===== src/rtl/button_press_classifier.sv =====
// Classifies debounced button gestures into short, long and double presses (one-cycle pulses).
// Define BPC_AUTO_REPEAT_EN to get repeat_press pulses while a long press is held.
module button_press_classifier #(
  parameter int CW            = 27,
  parameter int LONG_CYCLES   = 100000000,
  parameter int DBL_CYCLES    = 30000000,
  parameter int REPEAT_CYCLES = 20000000
) (
  input  logic clk,
  input  logic rst_n,
  input  logic db_level,
  input  logic db_tick,
  output logic short_press,
  output logic long_press,
  output logic double_press,
  output logic repeat_press,
  output logic busy
);

  // state     | meaning
  // IDLE      | waiting for a press
  // PRESS1    | first press held, timing toward long
  // GAP       | released, waiting for a second press or timeout
  // PRESS2    | second press held, double on release
  // LONG_HELD | long press reported, waiting for release
  localparam logic [2:0] IDLE      = 3'd0;
  localparam logic [2:0] PRESS1    = 3'd1;
  localparam logic [2:0] GAP       = 3'd2;
  localparam logic [2:0] PRESS2    = 3'd3;
  localparam logic [2:0] LONG_HELD = 3'd4;

  localparam logic [CW-1:0] LONG_TC = CW'(LONG_CYCLES - 1);
  localparam logic [CW-1:0] DBL_TC  = CW'(DBL_CYCLES - 1);

  localparam longint CNT_RANGE = 64'd1 << CW;

  if (LONG_CYCLES < 2 || DBL_CYCLES < 2 ||
      longint'(LONG_CYCLES) >= CNT_RANGE || longint'(DBL_CYCLES) >= CNT_RANGE ||
      longint'(REPEAT_CYCLES) >= CNT_RANGE) begin : g_param_check
    $error("button_press_classifier: parameter out of range for CW");
  end

  logic [2:0]    state, state_next;
  logic [CW-1:0] cnt, cnt_next;
  logic          lvl_q;
  logic          rel;
  logic          short_next, long_next, double_next;

  // Release is taken from the registered level so a tick/level skew can't fake one
  assign rel = lvl_q & ~db_level;

`ifdef BPC_AUTO_REPEAT_EN
  localparam logic [CW-1:0] REPEAT_TC = CW'(REPEAT_CYCLES - 1);
  logic repeat_next;
`endif

  always_comb begin
    state_next  = state;
    cnt_next    = cnt;
    short_next  = 1'b0;
    long_next   = 1'b0;
    double_next = 1'b0;
`ifdef BPC_AUTO_REPEAT_EN
    repeat_next = 1'b0;
`endif
    case (state)
      IDLE: begin
        if (db_tick) begin
          state_next = PRESS1;
          cnt_next   = '0;
        end
      end
      PRESS1: begin
        if (rel) begin
          state_next = GAP;
          cnt_next   = '0;
        end else if (cnt == LONG_TC) begin
          state_next = LONG_HELD;
          cnt_next   = '0;
          long_next  = 1'b1;
        end else begin
          cnt_next = cnt + CW'(1);
        end
      end
      GAP: begin
        if (db_tick) begin
          state_next = PRESS2;
          cnt_next   = '0;
        end else if (cnt == DBL_TC) begin
          state_next = IDLE;
          cnt_next   = '0;
          short_next = 1'b1;
        end else begin
          cnt_next = cnt + CW'(1);
        end
      end
      PRESS2: begin
        if (rel) begin
          state_next  = IDLE;
          cnt_next    = '0;
          double_next = 1'b1;
        end
      end
      LONG_HELD: begin
        if (rel) begin
          state_next = IDLE;
          cnt_next   = '0;
        end
`ifdef BPC_AUTO_REPEAT_EN
        else if (cnt == REPEAT_TC) begin
          cnt_next    = '0;
          repeat_next = 1'b1;
        end else begin
          cnt_next = cnt + CW'(1);
        end
`endif
      end
      default: begin
        state_next = IDLE;
        cnt_next   = '0;
      end
    endcase
  end

  always_ff @(posedge clk or negedge rst_n) begin
    if (!rst_n) begin
      state        <= IDLE;
      cnt          <= '0;
      lvl_q        <= 1'b0;
      short_press  <= 1'b0;
      long_press   <= 1'b0;
      double_press <= 1'b0;
      busy         <= 1'b0;
    end else begin
      state        <= state_next;
      cnt          <= cnt_next;
      lvl_q        <= db_level;
      short_press  <= short_next;
      long_press   <= long_next;
      double_press <= double_next;
      busy         <= (state_next != IDLE);
    end
  end

`ifdef BPC_AUTO_REPEAT_EN
  always_ff @(posedge clk or negedge rst_n) begin
    if (!rst_n) repeat_press <= 1'b0;
    else        repeat_press <= repeat_next;
  end
`else
  assign repeat_press = 1'b0;
`endif

endmodule

===== config.mk =====
export PLATFORM = asap7
export DESIGN_NAME = button_press_classifier
export DESIGN_NICKNAME = d
export VERILOG_FILES = /design/src/rtl/button_press_classifier.sv
export SDC_FILE = /design/constraint.sdc
export NUM_CORES = 1
export LEC_CHECK = 0
export BUFFER_PORTS_ARGS = -buffer_cell BUFx4_ASAP7_75t_R
export CAP_MARGIN = 15
export CORE_ASPECT_RATIO = 0.75
export CORE_MARGIN = 2
export CORE_UTILIZATION = 60
export CORNER = TC
export CTS_CLUSTER_DIAMETER = 20
export DETAILED_ROUTE_END_ITERATION = 8
export GPL_TIMING_DRIVEN = 0
export PLACE_DENSITY = 0.88
export SLEW_MARGIN = 20
export SYNTH_ARGS = -nofsm -noshare
export SYNTH_HDL_FRONTEND = slang
export SYNTH_SLANG_ARGS = --single-unit

===== constraint.sdc =====
# times in ps, capacitances in fF
create_clock -name clk -period 750 [get_ports clk]
set_input_delay 37.5 -clock clk [delete_from_list [all_inputs] [get_ports clk]]
set_output_delay 37.5 -clock clk [all_outputs]
set_load 3 [all_outputs]

==> qor.txt, run 1 <==
Minimum clock period -> 341 ps
Setup crit end kind -> flip-flop
Wire length on M4 -> 39 um
Vias -> 1976
WP data arrival -> 386 ps
Core box area -> 45.0 um2
Crit share post-route -> 0.454
Post-synthesis sequential area ratio -> 0.458
Area Growth Syn to Fin -> 13.8%
Root Buffer -> BUFx2
Final setup TNS -> 0 ps
Critical path startpoint category -> flip-flop
M2 WL -> 199 um
I/O Buffers -> 7
R2r startpoint -> cnt[1]$_DFFE_PN0P_
Worst-case reg-to-reg path depth -> 7
Worst-path maximum fanout -> 10
Ports -> 9
Async S/R FF share, synth -> 1.00
Hold Path Depth -> 2
Worst slew margin -> 0.739
Hold WC Path Type -> input pin to flip-flop
Max Cap Viol -> 0
First-pass GRT wire length -> 813 um
Row count -> 21
Pin count of the biggest net entering global routing -> 36
RSZ-0062 raised after global routing -> false
Hold wc startpoint -> db_level
Least-Margin Pin Slew -> 83.6 ps
Power per cell area -> 3430 mW/mm2
Initial Util -> 0.643
Setup Viol. Count Final -> 0
Total grt overflow -> 0
Setup ws final -> 409 ps
Crit path cell chain -> OR5x1, OR2x2, OR4x1, AOI221x1, OAI21x1, BUFx6f, OA211x2
H-tree depth -> 2
Ratio of cells with drive above 1 in the final layout -> 0.259
Vias per inst -> 6.84
Slowest stage delay, CP -> 81 ps
#FFs+latches synth -> 35
Yosys warns -> 1
Synth unique cells -> 30
CP max-delay cell -> DFFASRHQNx1
Initial drt markers -> 70
Clock Pin Slew Worst Setup and Hold Paths -> 29 ps
Die area -> 120 um2
Mean Syn Cell Area -> 0.146 um2
WL final -> 477 um
Postcts setup bufs -> 0
Post-Syn Area -> 29.0 um2
Stages on worst setup path -> 7
Clk sinks -> 35
Post-Synthesis Cells -> 198
Final clock skew -> 4.40 ps
Top delay family on crit path -> simple AND/OR/NAND/NOR gates
Outcome -> finished clean
M3 wire length -> 227 um
Reg2reg end -> cnt[14]$_DFFE_PN0P_
Final-report max-slew violation count -> 0
Post-DRT Antenna Nets -> 0
Critical Path End -> cnt[14]$_DFFE_PN0P_
Post-Place Cell Area -> 32.4 um2
Hold Fails Final Rpt -> 0
Routed length per instance -> 1.65 um
Nets@finish -> 252
TritonCTS Buffers -> 5
Diode count -> 0
Worst VDD drop -> 1740 uV
Static Leak -> 22.9 nW
Synth Flop Type -> DFFASRHQNx1
Drt pass-1 iters -> 4
Final GP Congestion -> 0.560
Crit Path Category -> flip-flop to flip-flop
Pre-CTS setup slack -> 418 ps
Final Power -> 0.113 mW
WP buf/inv -> 1
CTS tree -> built
WP data required -> 795 ps
Clk buf depth -> 2
Critical path launch point -> cnt[1]$_DFFE_PN0P_
Vias in the first global route -> 1708
Worst-Skew Late Latency -> 51 ps
Final Cell Area -> 33.0 um2
Reg-to-reg setup timing slack -> 409 ps
Fmax -> 2930 MHz
Drt drc -> 0
Die height -> 10.0 um
Post-detail-place hpwl -> 357 um
Die width -> 12.0 um
Tot GR Track Use -> 0.0505
power breakdown:
part | total (mW) | switching [mW] | internal [mW]
Sequential | 0.0444 | 0.00379 | 0.0406
Clock | 0.0245 | 0.0164 | 0.00814
Combinational | 0.0441 | 0.0251 | 0.0190
final cells by class:
class,count,area [um2]
tie cells,36,1.57
multi-input cells,137,14.0
well taps,42,1.22
fillers,243,12.0
repair buffers,9,0.860
flip-flops and latches,35,13.3
inverters,16,0.700
plain buffers,8,0.875
clock buffers,6,0.437
cells in the mapped netlist, drive strengths merged (2+ instances only):
library cell,count,area share
XNOR2,2,0.011
OR3,15,0.046
BUF,8,0.030
NAND2,11,0.033
XOR2,4,0.022
DFFASRHQN,35,0.46
AND3,19,0.057
NOR3,4,0.022
OA211,8,0.032
OAI21,14,0.056
OR5,3,0.012
OR4,9,0.032
INV,16,0.024
AND4,4,0.015
AO21,5,0.015
OR2,12,0.036
OA21,2,0.0070
AND5,3,0.012
NOR2,8,0.024
AND2,11,0.033
flip-flops by register name (all words and copies together), names as in the netlist:
| signal | cells |
|---|---|
| double_press | 1 |
| cnt | 27 |
| busy | 1 |
| short_press | 1 |
| state | 3 |
| long_press | 1 |
| lvl_q | 1 |
worst min path at each step:
| stage | endpoint |
|---|---|
| detailed placement | lvl_q$_DFF_PN0_ |
| finish | lvl_q$_DFF_PN0_ |
| global route | lvl_q$_DFF_PN0_ |
| global placement | lvl_q$_DFF_PN0_ |
| floorplan | busy$_DFF_PN0_ |
| CTS | lvl_q$_DFF_PN0_ |
cells by family after synthesis:
group | synth area share
compound gates | 0.128
flops | 0.458
xor+xnor | 0.0332
other cells | 0.00302
buf+inv | 0.0544
simple gates | 0.323
repair_timing:
| item | 4_1_cts | 5_1_grt |
|---|---|---|
| hold endpoints to repair | 33 | 0 |
| hold buffers | 2 | 0 |
| gates resized for setup | 0 | 0 |
placed cells by master, fill, tap and decap left out, drive strengths merged:
cell,instances
DFFASRHQN,35
TIEHI,35
BUF,23
AND3,19
INV,16
OR3,15
OAI21,14
OR2,12
AND2,11
NAND2,11
OR4,9
NOR2,8
OA211,8
AO21,5
NOR3,4
XOR2,4
AND4,4
OR5,3
AND5,3
OA21,2
XNOR2,2
AOI211,1
AO22,1
AOI221,1
TIELO,1
metrics by stage:
step	instances	utilization	hold slack, ps
global placement	281	0.719	52.7
detailed placement	281	0.719	52.9
global route	289	0.732	8.02
finish	289	0.732	11.2
CTS	289	0.732	9.38
floorplan	232	-	16.3
routing by layer:
layer	track usage	share of wire	up-vias
M1	-	-	755
M2	0.128	0.42	1103
M3	0.0882	0.48	107
M4	0.0149	0.082	11
M5	0.0166	0.025	0
M6	0	0	0
M7	0	0	-
No activity file was read; power rests on OpenSTA's default activity.
==> inputs of run 2 (changes only) <==
- ABC_AREA: not set -> 1
- CORE_UTILIZATION: 60 -> 56
- PLACE_DENSITY: 0.88 -> 0.86
- clock period: 750 -> 285 ps (I/O delays scaled with it)
==> run 2 against run 1 <==
  * Synthesized area up 24%
  * Clock-buffer cell count is the same
  * First-iteration DRC count decreased by 24%
  * The flow now finishes with violations (setup timing)
  * Largest power group is now combinational logic
  * Clock skew grew 3.3 ps
  * Largest cell class unchanged
  * Combinational power grew to 7.1 times the previous value
  * Power rose to 4.6 times the previous value
  * Critical endpoint is now cnt[19]$_DFFE_PN0P_
==> qor.txt, run 2 <==
Slowest stage delay, CP -> 83 ps
Mean Syn Cell Area -> 0.136 um2
Die height -> 10.9 um
Post-DRT Antenna Nets -> 0
Routed length per instance -> 1.82 um
Async S/R FF share, synth -> 1.00
Post-synthesis sequential area ratio -> 0.370
Drt pass-1 iters -> 3
Post-Syn Area -> 35.9 um2
Crit path cell chain -> NAND2x1, NOR2x1, NAND2x1, NOR2x1, NAND2x1, AOI21x1, NAND2x2, BUFx3, NAND2x1, NOR2x1
Crit Path Category -> flip-flop to flip-flop
Clock Pin Slew Worst Setup and Hold Paths -> 42 ps
Worst VDD drop -> 4250 uV
Setup crit end kind -> flip-flop
H-tree depth -> 2
Clk buf depth -> 2
#FFs+latches synth -> 35
Cell taking the most area after synthesis -> DFFASRHQNx1
Largest regs -> cnt x27, state x3
Worst-path maximum fanout -> 5
Failing checks -> setup timing
I/O Buffers -> 7
Vias per inst -> 6.30
Setup ws final -> -15.2 ps
Synth unique cells -> 28
Static Leak -> 42.7 nW
Area Growth Syn to Fin -> 32.2%
Pre-CTS setup slack -> -41.4 ps
Final clock skew -> 7.72 ps
Minimum clock period -> 300 ps
Hold Path Depth -> 4
Nets@finish -> 383
Root Buffer -> BUFx2
Yosys warns -> 1
Top post-synthesis cells by area -> DFFASRHQNx1, NOR2x1, NAND2x1
Final setup TNS -> -214 ps
Hold WS -> 8.82 ps
Pin count of the biggest net entering global routing -> 36
Most frequent cells after synthesis -> NOR2x1, DFFASRHQNx1, NAND2x1, INVx1, AND2x2
Die width -> 13.2 um
Reg-to-reg setup timing slack -> -15 ps
CTS tree -> built
Max reg flops -> 27
WP data arrival -> 341 ps
Synth Flop Type -> DFFASRHQNx1
Row count -> 25
Worst Hold End -> state[0]$_DFF_PN0_
TritonCTS Buffers -> 5
Drt drc -> 0
Hold Fails Final Rpt -> 0
Commonest cells after routing, fill and taps aside -> BUFx3, NOR2x1, DFFASRHQNx1, TIEHIx1, NAND2x1
Core box area -> 62.0 um2
Worst slew margin -> 0.516
CP max-delay cell -> DFFASRHQNx1
Ports -> 9
First-pass GRT wire length -> 1160 um
Most frequent cell after synthesis -> NOR2x1
Crit share post-route -> 1.05
Power per cell area -> 10900 mW/mm2
RSZ-0062 raised after global routing -> true
Clk sinks -> 35
Least-Margin Pin Slew -> 155 ps
Die area -> 145 um2
Most used cell, CP -> NAND2x1
Post-detail-place hpwl -> 462 um
WL final -> 782 um
Total grt overflow -> 0
Top delay family on crit path -> simple AND/OR/NAND/NOR gates
Setup Viol. Count Final -> 23
Vias in the first global route -> 2390
Worst-Skew Late Latency -> 57 ps
Initial Util -> 0.579
Commonest non-fill, non-tap cell in the layout -> BUFx3
Vias -> 2710
Hold wc startpoint -> db_tick
Area share of the largest cell type after synthesis -> 0.370
R2r startpoint -> cnt[20]$_DFFE_PN0P_
Worst-case reg-to-reg path depth -> 10
Max Cap Viol -> 0
Ratio of cells with drive above 1 in the final layout -> 0.442
M3 wire length -> 416 um
Hold WC Path Type -> input pin to flip-flop
Tot GR Track Use -> 0.0615
Outcome -> finished with violations
Top reg by flops -> cnt
WP data required -> 326 ps
Wire length on M4 -> 92 um
Fmax -> 3330 MHz
Final GP Congestion -> 0.564
M2 WL -> 263 um
Reg2reg end -> cnt[19]$_DFFE_PN0P_
Initial drt markers -> 53
WP buf/inv -> 1
Critical path startpoint category -> flip-flop
Post-Synthesis Cells -> 264
Diode count -> 0
Final-report max-slew violation count -> 0
run 2: changes by cell type after synthesis, sizes merged, moves of 9 or more:
cell,change
NOR2,+53
NAND2,+31
INV,+18
OR3,-14
OR2,-12
AND3,-10
NAND3,+10
OAI21,-10
OR4,-9
run 2: metrics by stage:
step | power (mW) | cells | area [um2] | utilization
2_1_floorplan | 0.311 | 298 | 37.4 | -
3_3_place_gp | 0.337 | 355 | 39.5 | 0.638
3_5_place_dp | 0.340 | 355 | 39.5 | 0.638
4_1_cts | 0.499 | 411 | 45.3 | 0.732
5_1_grt | 0.535 | 430 | 47.4 | 0.766
6_report | 0.518 | 430 | 47.4 | 0.766
run 2: how the worst max path moves through the flow:
stage | from | end | slack (ps) | depth (start not counted)
finish | cnt[20]$_DFFE_PN0P_ | cnt[19]$_DFFE_PN0P_ | -15 | 10
global route | cnt[20]$_DFFE_PN0P_ | cnt[11]$_DFFE_PN0P_ | -20 | 10
detailed placement | state[1]$_DFF_PN0_ | cnt[9]$_DFFE_PN0P_ | -41 | 10
floorplan | state[1]$_DFF_PN0_ | cnt[10]$_DFFE_PN0P_ | -9 | 9
global placement | state[1]$_DFF_PN0_ | cnt[12]$_DFFE_PN0P_ | -36 | 9
CTS | state[0]$_DFF_PN0_ | cnt[9]$_DFFE_PN0P_ | -4 | 9
run 2: logic make-up after synthesis:
logic type	count (synthesis)	share of synthesized area
AND/OR/NAND/NOR	147	0.421
AO/OA/AOI/OAI	28	0.0817
other	2	0.00244
buffers and inverters	40	0.0715
XOR/XNOR	12	0.0536
flip-flops	35	0.370
run 2: repair_timing:
item / CTS / global route
setup endpoints to repair: 27 / 28
cloned: 1 / 0
pin swaps: 16 / 18
hold endpoints to repair: 36 / 0
gates resized for setup: 14 / 9
setup buffers: 42 / 19
hold buffers: 5 / 0
run 2: metal layers:
| layer | GRT usage | part of all wire |
|---|---|---|
| M2 | 0.142 | 0.34 |
| M3 | 0.128 | 0.53 |
| M4 | 0.0156 | 0.12 |
| M5 | 0.0108 | 0.010 |
| M6 | 0 | 0 |
| M7 | 0 | 0 |
run 2: layout make-up:
cell class | count | area, um2
plain buffers | 6 | 0.919
clock buffers | 6 | 0.569
clock inverters | 2 | 0.175
fillers | 250 | 14.5
inverters | 34 | 1.71
multi-input cells | 187 | 21.1
flip-flops and latches | 35 | 13.3
well taps | 50 | 1.46
tie cells | 36 | 1.57
repair buffers | 74 | 6.68
run 2: worst min-delay path, stage by stage:
cell and delay (ps):
BUFx4 22, AO32x1 27, NOR2x1 14, INVx1 9
run 2: power breakdown:
group          internal, mW  total [mW]  switching [mW]
combinational         0.137       0.314           0.177
sequential            0.104       0.113         0.00934
clock                0.0359      0.0914          0.0555
total                 0.277       0.518           0.241
==> inputs of run 3 (changes only) <==
--- a/config.mk
+++ b/config.mk
@@ -17,4 +17,5 @@
 export GPL_TIMING_DRIVEN = 0
 export PLACE_DENSITY = 0.86
+export SKIP_LAST_GASP = 1
 export SLEW_MARGIN = 20
 export SYNTH_ARGS = -nofsm -noshare
==> constraint.sdc (replaced) <==
# times in ps, capacitances in fF
create_clock -name clk -period 285 [get_ports clk]
set_input_delay 14.25 -clock clk [delete_from_list [all_inputs] [get_ports clk]]
set_output_delay 14.25 -clock clk [all_outputs]
set_load 2 [all_outputs]
==> run 3 against run 2 <==
  * Via count grew 0.22%
  * Largest cell class unchanged
  * Combinational power is essentially flat
  * Power grew 0.16%
  * Critical path depth is the same
  * The flow still finishes with violations (setup timing)
  * Wire length grew 1.3%
  * Global-route usage is the same
  * Critical path type unchanged
  * Clock power grew 0.5%
  * Cell count shrank 0.47%
  * Flip-flop and latch count is the same
  * First-iteration DRC count shrank 62%
  * Die area is the same
  * Clock-buffer cell count is the same
==> qor.txt, run 3 (synthesis gave the netlist of run 2 again) <==
Crit path cell chain -> NAND2x1, NOR2x1, NAND2x1, NOR2x1, NAND2x1, AOI21x1, NAND2x2, BUFx6f, NAND2x2, NOR2x2
TritonCTS Buffers -> 5
WL final -> 792 um
Tot GR Track Use -> 0.0615
WP buf/inv -> 1
Pin count of the biggest net entering global routing -> 36
Top reg by flops -> cnt
Most used cell, CP -> NAND2x1
Hold WS -> 8.82 ps
Vias per inst -> 6.35
M3 wire length -> 420 um
Final Cell Area -> 47.3 um2
Crit share post-route -> 1.06
Die area -> 145 um2
Clk buf depth -> 2
Setup ws final -> -15.8 ps
Final core occ -> 0.764
Finished Layout Cells -> 428
Gate power share -> 0.605
Filler Cell Count -> 258
Fmax -> 3320 MHz
H-tree depth -> 2
Clock Pin Slew Worst Setup and Hold Paths -> 43 ps
Worst-Skew Late Latency -> 58 ps
Slowest stage delay, CP -> 83 ps
Ratio of cells with drive above 1 in the final layout -> 0.439
P_int -> 0.276 mW
RSZ-0062 raised after global routing -> true
Initial Util -> 0.579
Hold Fails Final Rpt -> 0
Worst slew margin -> 0.512
Clk pwr share -> 0.177
Crit Path Category -> flip-flop to flip-flop
Post-Place Cell Area -> 39.5 um2
Final setup TNS -> -232 ps
Diode count -> 0
WP data required -> 324 ps
Routed length per instance -> 1.85 um
Post-DRT Antenna Nets -> 0
Clk sinks -> 35
Commonest non-fill, non-tap cell in the layout -> BUFx3
Sw power -> 0.242 mW
Vias -> 2716
Wire length on M4 -> 90 um
Final clock skew -> 8.38 ps
Setup crit end kind -> flip-flop
M2 WL -> 266 um
First-pass GRT wire length -> 1160 um
Post-detail-place hpwl -> 462 um
Die width -> 13.2 um
WP data arrival -> 340 ps
Switching share of power -> 0.467
Static Leak -> 42.3 nW
Least-Margin Pin Slew -> 156 ps
Critical path startpoint category -> flip-flop
Vias in the first global route -> 2390
Area Growth Syn to Fin -> 31.9%
Initial drt markers -> 20
Drt pass-1 iters -> 4
Minimum clock period -> 301 ps
Largest regs -> cnt x27, state x3
Hold WC Path Type -> input pin to flip-flop
Core box area -> 62.0 um2
Ports -> 9
Worst VDD drop -> 4320 uV
Max Cap Viol -> 0
Sequential power share -> 0.218
Worst-path maximum fanout -> 5
Commonest cells after routing, fill and taps aside -> BUFx3, NOR2x1, DFFASRHQNx1, TIEHIx1, NAND2x1
Placed insts -> 355
CTS tree -> built
Drt drc -> 0
Failing checks -> setup timing
Setup Viol. Count Final -> 24
Die height -> 10.9 um
Total grt overflow -> 0
Top delay family on crit path -> simple AND/OR/NAND/NOR gates
Outcome -> finished with violations
I/O Buffers -> 7
Row count -> 25
Final-report max-slew violation count -> 0
Nets@finish -> 381
CP max-delay cell -> DFFASRHQNx1
Root Buffer -> BUFx2
Power per cell area -> 11000 mW/mm2
Final GP Congestion -> 0.564
Max reg flops -> 27
run 3: cell types whose count changed in the layout (fill, tap and decap cells not counted):
cell    previous run  this run
INVx1             22        23
NOR2x2            11        12
BUFx3             59        57
NOR2x1            50        49
INVx2              9         8
run 3: path summary, 6_finish.rpt:
path	cells past startpoint	slack, ps	endpoint	start
worst max-delay path	10	-16	cnt[9]$_DFFE_PN0P_	cnt[20]$_DFFE_PN0P_
worst max register to register	10	-16	cnt[9]$_DFFE_PN0P_	cnt[20]$_DFFE_PN0P_
min in group asynchronous	3	15	double_press$_DFF_PN0_	rst_n
max in group asynchronous	3	229	cnt[14]$_DFFE_PN0P_	rst_n
worst min register to register	2	73	cnt[23]$_DFFE_PN0P_	cnt[23]$_DFFE_PN0P_
worst min-delay path	4	9	busy$_DFF_PN0_	db_tick
run 3: power by group through the flow:
stage / registers [mW] / logic (mW) / clock network (mW)
after floorplan: 0.122 / 0.189 / 0
after global placement: 0.123 / 0.214 / 0
after detailed placement: 0.123 / 0.216 / 0
after CTS: 0.113 / 0.294 / 0.0910
after global routing: 0.114 / 0.325 / 0.0966
final: 0.113 / 0.314 / 0.0919
run 3: worst min-delay path: cells and delay by family:
kind | cells | cell delay (ps)
buffers and inverters | 1 | 22
AO/OA/AOI/OAI | 1 | 27
AND/OR/NAND/NOR | 2 | 24
run 3: cell type report:
| type | count | area (um2) | share of cell area |
|---|---|---|---|
| clock buffers | 6 | 0.569 | 0.0120 |
| flip-flops and latches | 35 | 13.3 | 0.280 |
| well taps | 50 | 1.46 | 0.0308 |
| plain buffers | 6 | 0.919 | 0.0194 |
| clock inverters | 2 | 0.175 | 0.00370 |
| inverters | 34 | 1.69 | 0.0357 |
| repair buffers | 72 | 6.50 | 0.137 |
| multi-input cells | 187 | 21.2 | 0.447 |
| tie cells | 36 | 1.57 | 0.0333 |
run 3: what timing repair did:
| action | 4_1_cts | 5_1_grt |
|---|---|---|
| pin swaps | 16 | 19 |
| setup buffers | 42 | 17 |
| hold endpoints to repair | 36 | 0 |
| hold buffers | 5 | 0 |
| cloned | 1 | 0 |
| endpoints found under the setup margin | 27 | 28 |
| gates resized for setup | 13 | 10 |
run 3: metal layers:
layer,up-vias,global-route usage
M1,1003,-
M2,1503,0.142
M3,192,0.128
M4,16,0.0156
M5,2,0.0108
M6,0,0
M7,-,0
run 3: through the flow:
step | worst slack, ps | power [mW]
2_1_floorplan | -8.53 | 0.310
3_3_place_gp | -36.4 | 0.336
3_5_place_dp | -41.4 | 0.339
4_1_cts | -4.22 | 0.498
5_1_grt | -22.2 | 0.535
6_report | -15.8 | 0.519
